===== config.mk =====
export PLATFORM = ihp-sg13g2
export DESIGN_NAME = slt_mod
export DESIGN_NICKNAME = d
export VERILOG_FILES = /design/src/rtl/slt_mod.sv
export SDC_FILE = /design/constraint.sdc
export NUM_CORES = 1
export LEC_CHECK = 0
export ABC_AREA = 1
export BUFFER_PORTS_ARGS = -buffer_cell sg13g2_buf_2
export CAP_MARGIN = 15
export CORE_AREA = 18 18 81 84
export CTS_CLUSTER_DIAMETER = 100
export DETAILED_ROUTE_END_ITERATION = 6
export DIE_AREA = 0 0 99 102
export GPL_TIMING_DRIVEN = 0
export MAX_ROUTING_LAYER = Metal4
export PLACE_DENSITY = 0.37
export SLEW_MARGIN = 20
export SYNTH_ARGS = -nofsm -noshare
export SYNTH_HDL_FRONTEND = slang
export SYNTH_SLANG_ARGS = --single-unit

===== constraint.sdc =====
create_clock -name clk -period 0.8 [get_ports clk]
set_input_delay 0.04 -clock clk [delete_from_list [all_inputs] [get_ports clk]]
set_output_delay 0.04 -clock clk [all_outputs]
set_load 0.02 [all_outputs]

===== src/rtl/slt_mod.sv =====
// Registered signed set-less-than unit built on a ripple-carry subtractor.
// Optional macro SLT_MOD_UNSIGNED_EN adds the `uns` input selecting an unsigned compare.
module slt_mod #(
  parameter int size = 4
) (
  input  logic            clk,
  input  logic            rst,
`ifdef SLT_MOD_UNSIGNED_EN
  input  logic            uns,
`endif
  input  logic [size-1:0] R2,
  input  logic [size-1:0] R3,
  output logic [size-1:0] R1,
  output logic            c_out
);

  localparam int MSB = size - 1;

  logic [size:0]   carry;
  logic [size-1:0] diff;
  logic            ovf;
  logic            lt;
  logic            flag;
  logic [size-1:0] r1_d, r1_q;
  logic            c_out_d, c_out_q;

  // R2 - R3 as R2 + ~R3 + 1: the +1 enters as the initial carry.
  assign carry[0] = 1'b1;

  generate
    for (genvar gi = 0; gi < size; gi++) begin : g_rca
      assign diff[gi]      = R2[gi] ^ ~R3[gi] ^ carry[gi];
      assign carry[gi + 1] = (R2[gi] & ~R3[gi]) | (carry[gi] & (R2[gi] ^ ~R3[gi]));
    end
  endgenerate

  always_comb begin
    ovf  = (R2[MSB] != R3[MSB]) && (diff[MSB] != R2[MSB]);
    lt   = diff[MSB] ^ ovf;
    flag = lt;
`ifdef SLT_MOD_UNSIGNED_EN
    // No borrow out of the subtractor means R2 >= R3 unsigned.
    if (uns) begin
      flag = ~carry[size];
    end
`endif
    r1_d    = '0;
    r1_d[0] = flag;
    c_out_d = carry[size];
  end

  always_ff @(posedge clk) begin
    if (rst) begin
      r1_q    <= '0;
      c_out_q <= 1'b0;
    end else begin
      r1_q    <= r1_d;
      c_out_q <= c_out_d;
    end
  end

  assign R1    = r1_q;
  assign c_out = c_out_q;

endmodule


==> run_results.csv <==
group,metric,value,unit
sta,post-route-period-util,0.5359,
global_route,track_usage,0.01800,
sta,worstMarginPinSlew,0.1052,ns
setup_path,critPathLaunchType,"register",
floorplanning,row_count,17,
logic_synthesis,synth_cell_type_count,15,
setup_path,critPathRequiredTime,0.76,ns
floorplanning,die-width,99,microns
placement,place_area,529.8,sq um
global_route,grt_pass1_vias,245,
floorplanning,start_util,0.1018,
run,cap_violations,0,
logic_synthesis,synth-seq-cells,2,
clock_network,path_clk_slew,0.02,ns
logic_synthesis,seq_area_frac_synth,0.2400,
global_route,antenna_found_initial,0,
sta,relSlewSlack,0.9581,
route,avgViaCountPerCell,3.927,
route,drt_pass1_iterations,3,
placement,portBuffers,11,
logic_synthesis,synthCells,38,
finish,layout.nets,67,
setup_path,cp.buffers_inverters,1,
clock_network,postCtsSetupRepairBufs,0,
global_route,grt_max_degree,4,
finish,n_fill_cell,312,
min_path,holdPathStages,4,
pwr,p_total,334.4,uW
pwr,powerDensity,600.4,mW/mm^2
setup_path,critPathSlowestCell,"dfrbpq_1",
finish,syn_to_final_growth,36.44,%
sta,finalSetupViolCount,0,
run_status,status,"completed",
min_path,holdCritStartpoint,"rst",
logic_synthesis,yosys_warnings,1,
clock_network,cts_max_path_buffers,2,
clock_network,ctsRootBufferMaster,"buf_2",
sta,period_needed,0.4288,ns
finish,regArea,97.98,sq um
setup_path,slowest_delay,0.17,ns
floorplanning,taps,0,
floorplanning,die_y,102,microns
route,wl_per_cell,15.29,microns
setup_path,path_class,"register to output port",
global_route,grt-ovfl-total,0,
floorplanning,ios,15,
route,vias,216,
logic_synthesis,syn_area_per_cell,10.74,sq um
route,drc_errors,0,
setup_path,crit_family,"flip-flops",
logic_synthesis,netlist_area,408.2,sq um
sta,rsz0062_at_grt,"no",
placement,place.gp.congestion,0.5846,
finish,final_cell_area,557.0,sq um
clock_network,numClockSinks,2,
setup_path,worstPathCellList,"buf_2",
finish,diodes,0,
clock_network,cts_tree,"done",
finish,multiInputGateArea,205.0,sq um
min_path,hold_path_class,"input pin to register",
floorplanning,die_area,0.01010,sq mm
pwr,p_leak,215.6,nW
sta,fmax,2332,MHz
clock_network,cts_resized,0,
clock_network,cts_buffers,3,
floorplanning,core,0.004010,sq mm
setup_path,worstPathArrival,0.39,ns
placement,dp_hpwl,726.3,microns
setup_path,cp-end-kind,"output port",
route,ant_nets,0,
finish,drive_above_1_share,0.5273,
clock_network,cts_hold_buf,0,
sta,drv_fanout,0,
clock_network,h-tree-depth,1,
sta,slew_viol_final,0,
min_path,worstHoldEndpoint,"c_out$_SDFF_PP0_",
sta,tns,0,ns
route,drt_iter0_drc,9,
sta,finalHoldViolations,0,
setup_path,cp_max_fo,1,
route,drt-total-wl,841,microns
pwr,peakVddDrop,1.427,mV
global_route,grt_pass1_wl,1274,microns
finish,final_util,0.1389,
logic make-up after synthesis:
kind of cell           after synthesis  share of synthesized area
AND/OR/NAND/NOR                     19                     0.4444
buffers and inverters               13                     0.2222
AO/OA/AOI/OAI                        2                    0.05778
flip-flops                           2                     0.2400
other                                2                    0.03556
final cells by class:
cell class | count | area share
multi-input combinational | 21 | 0.3681
timing repair buffer | 11 | 0.1792
sequential | 2 | 0.1759
inverter | 10 | 0.1238
tie | 5 | 0.06515
clock buffer | 3 | 0.04886
buffer | 3 | 0.03909
how the worst max path moves through the flow:
stage | end | cells after the start | from
2_1_floorplan | R1[0]$_SDFF_PP0_ | 6 | R3[2]
3_3_place_gp | c_out$_SDFF_PP0_ | 7 | R2[1]
3_5_place_dp | c_out$_SDFF_PP0_ | 7 | R2[1]
4_1_cts | R1[0] | 1 | R1[0]$_SDFF_PP0_
5_1_grt | R1[0] | 1 | R1[0]$_SDFF_PP0_
6_report | R1[0] | 1 | R1[0]$_SDFF_PP0_
layer usage:
layer,wire length [microns],share of wire,GRT usage,up-vias
Metal4,0,0,0,0
Metal5,0,0,-,-
Metal2,349,0.41,0.02821,83
Metal1,-,-,-,133
Metal3,491,0.58,0.02415,0
cell usage in the layout (no fill, tap or decap):
master / count
nand2_1: 5
tiehi: 2
dfrbpq_1: 2
nor2b_2: 1
nor3_2: 1
tielo: 3
buf_2: 14
inv_4: 2
buf_1: 3
nor2_2: 5
a21oi_1: 1
inv_1: 6
a21oi_2: 1
nor2_1: 4
nand2_2: 3
inv_2: 2
per-stage QoR:
step	hold slack (ns)	setup WS (ns)	std cells
after floorplan	0.1605	0.4037	41
after global routing	0.1075	0.3530	55
after CTS	0.1004	0.3645	55
final	0.09769	0.3712	55
after detailed placement	0.2375	0.2762	52
after global placement	0.2358	0.2812	52
synthesized netlist by cell type, drive strengths merged:
library cell	count	area share
buf	3	0.053
nor3	1	0.040
nor2b	1	0.031
dfrbpq	2	0.24
nor2	9	0.20
nand2	8	0.17
tielo	1	0.018
tiehi	1	0.018
a21oi	2	0.058
inv	10	0.17
state kept, by name, indices dropped and copies added, names as in the netlist:
signal and cells:
R1 1, c_out 1
power by group:
| group | switching [mW] | internal [mW] | total, mW |
|---|---|---|---|
| registers | 0.000925 | 0.144 | 0.145 |
| clock network | 0.0367 | 0.0727 | 0.110 |
| logic | 0.0445 | 0.0354 | 0.0799 |
(Power assumes the default switching activity.)
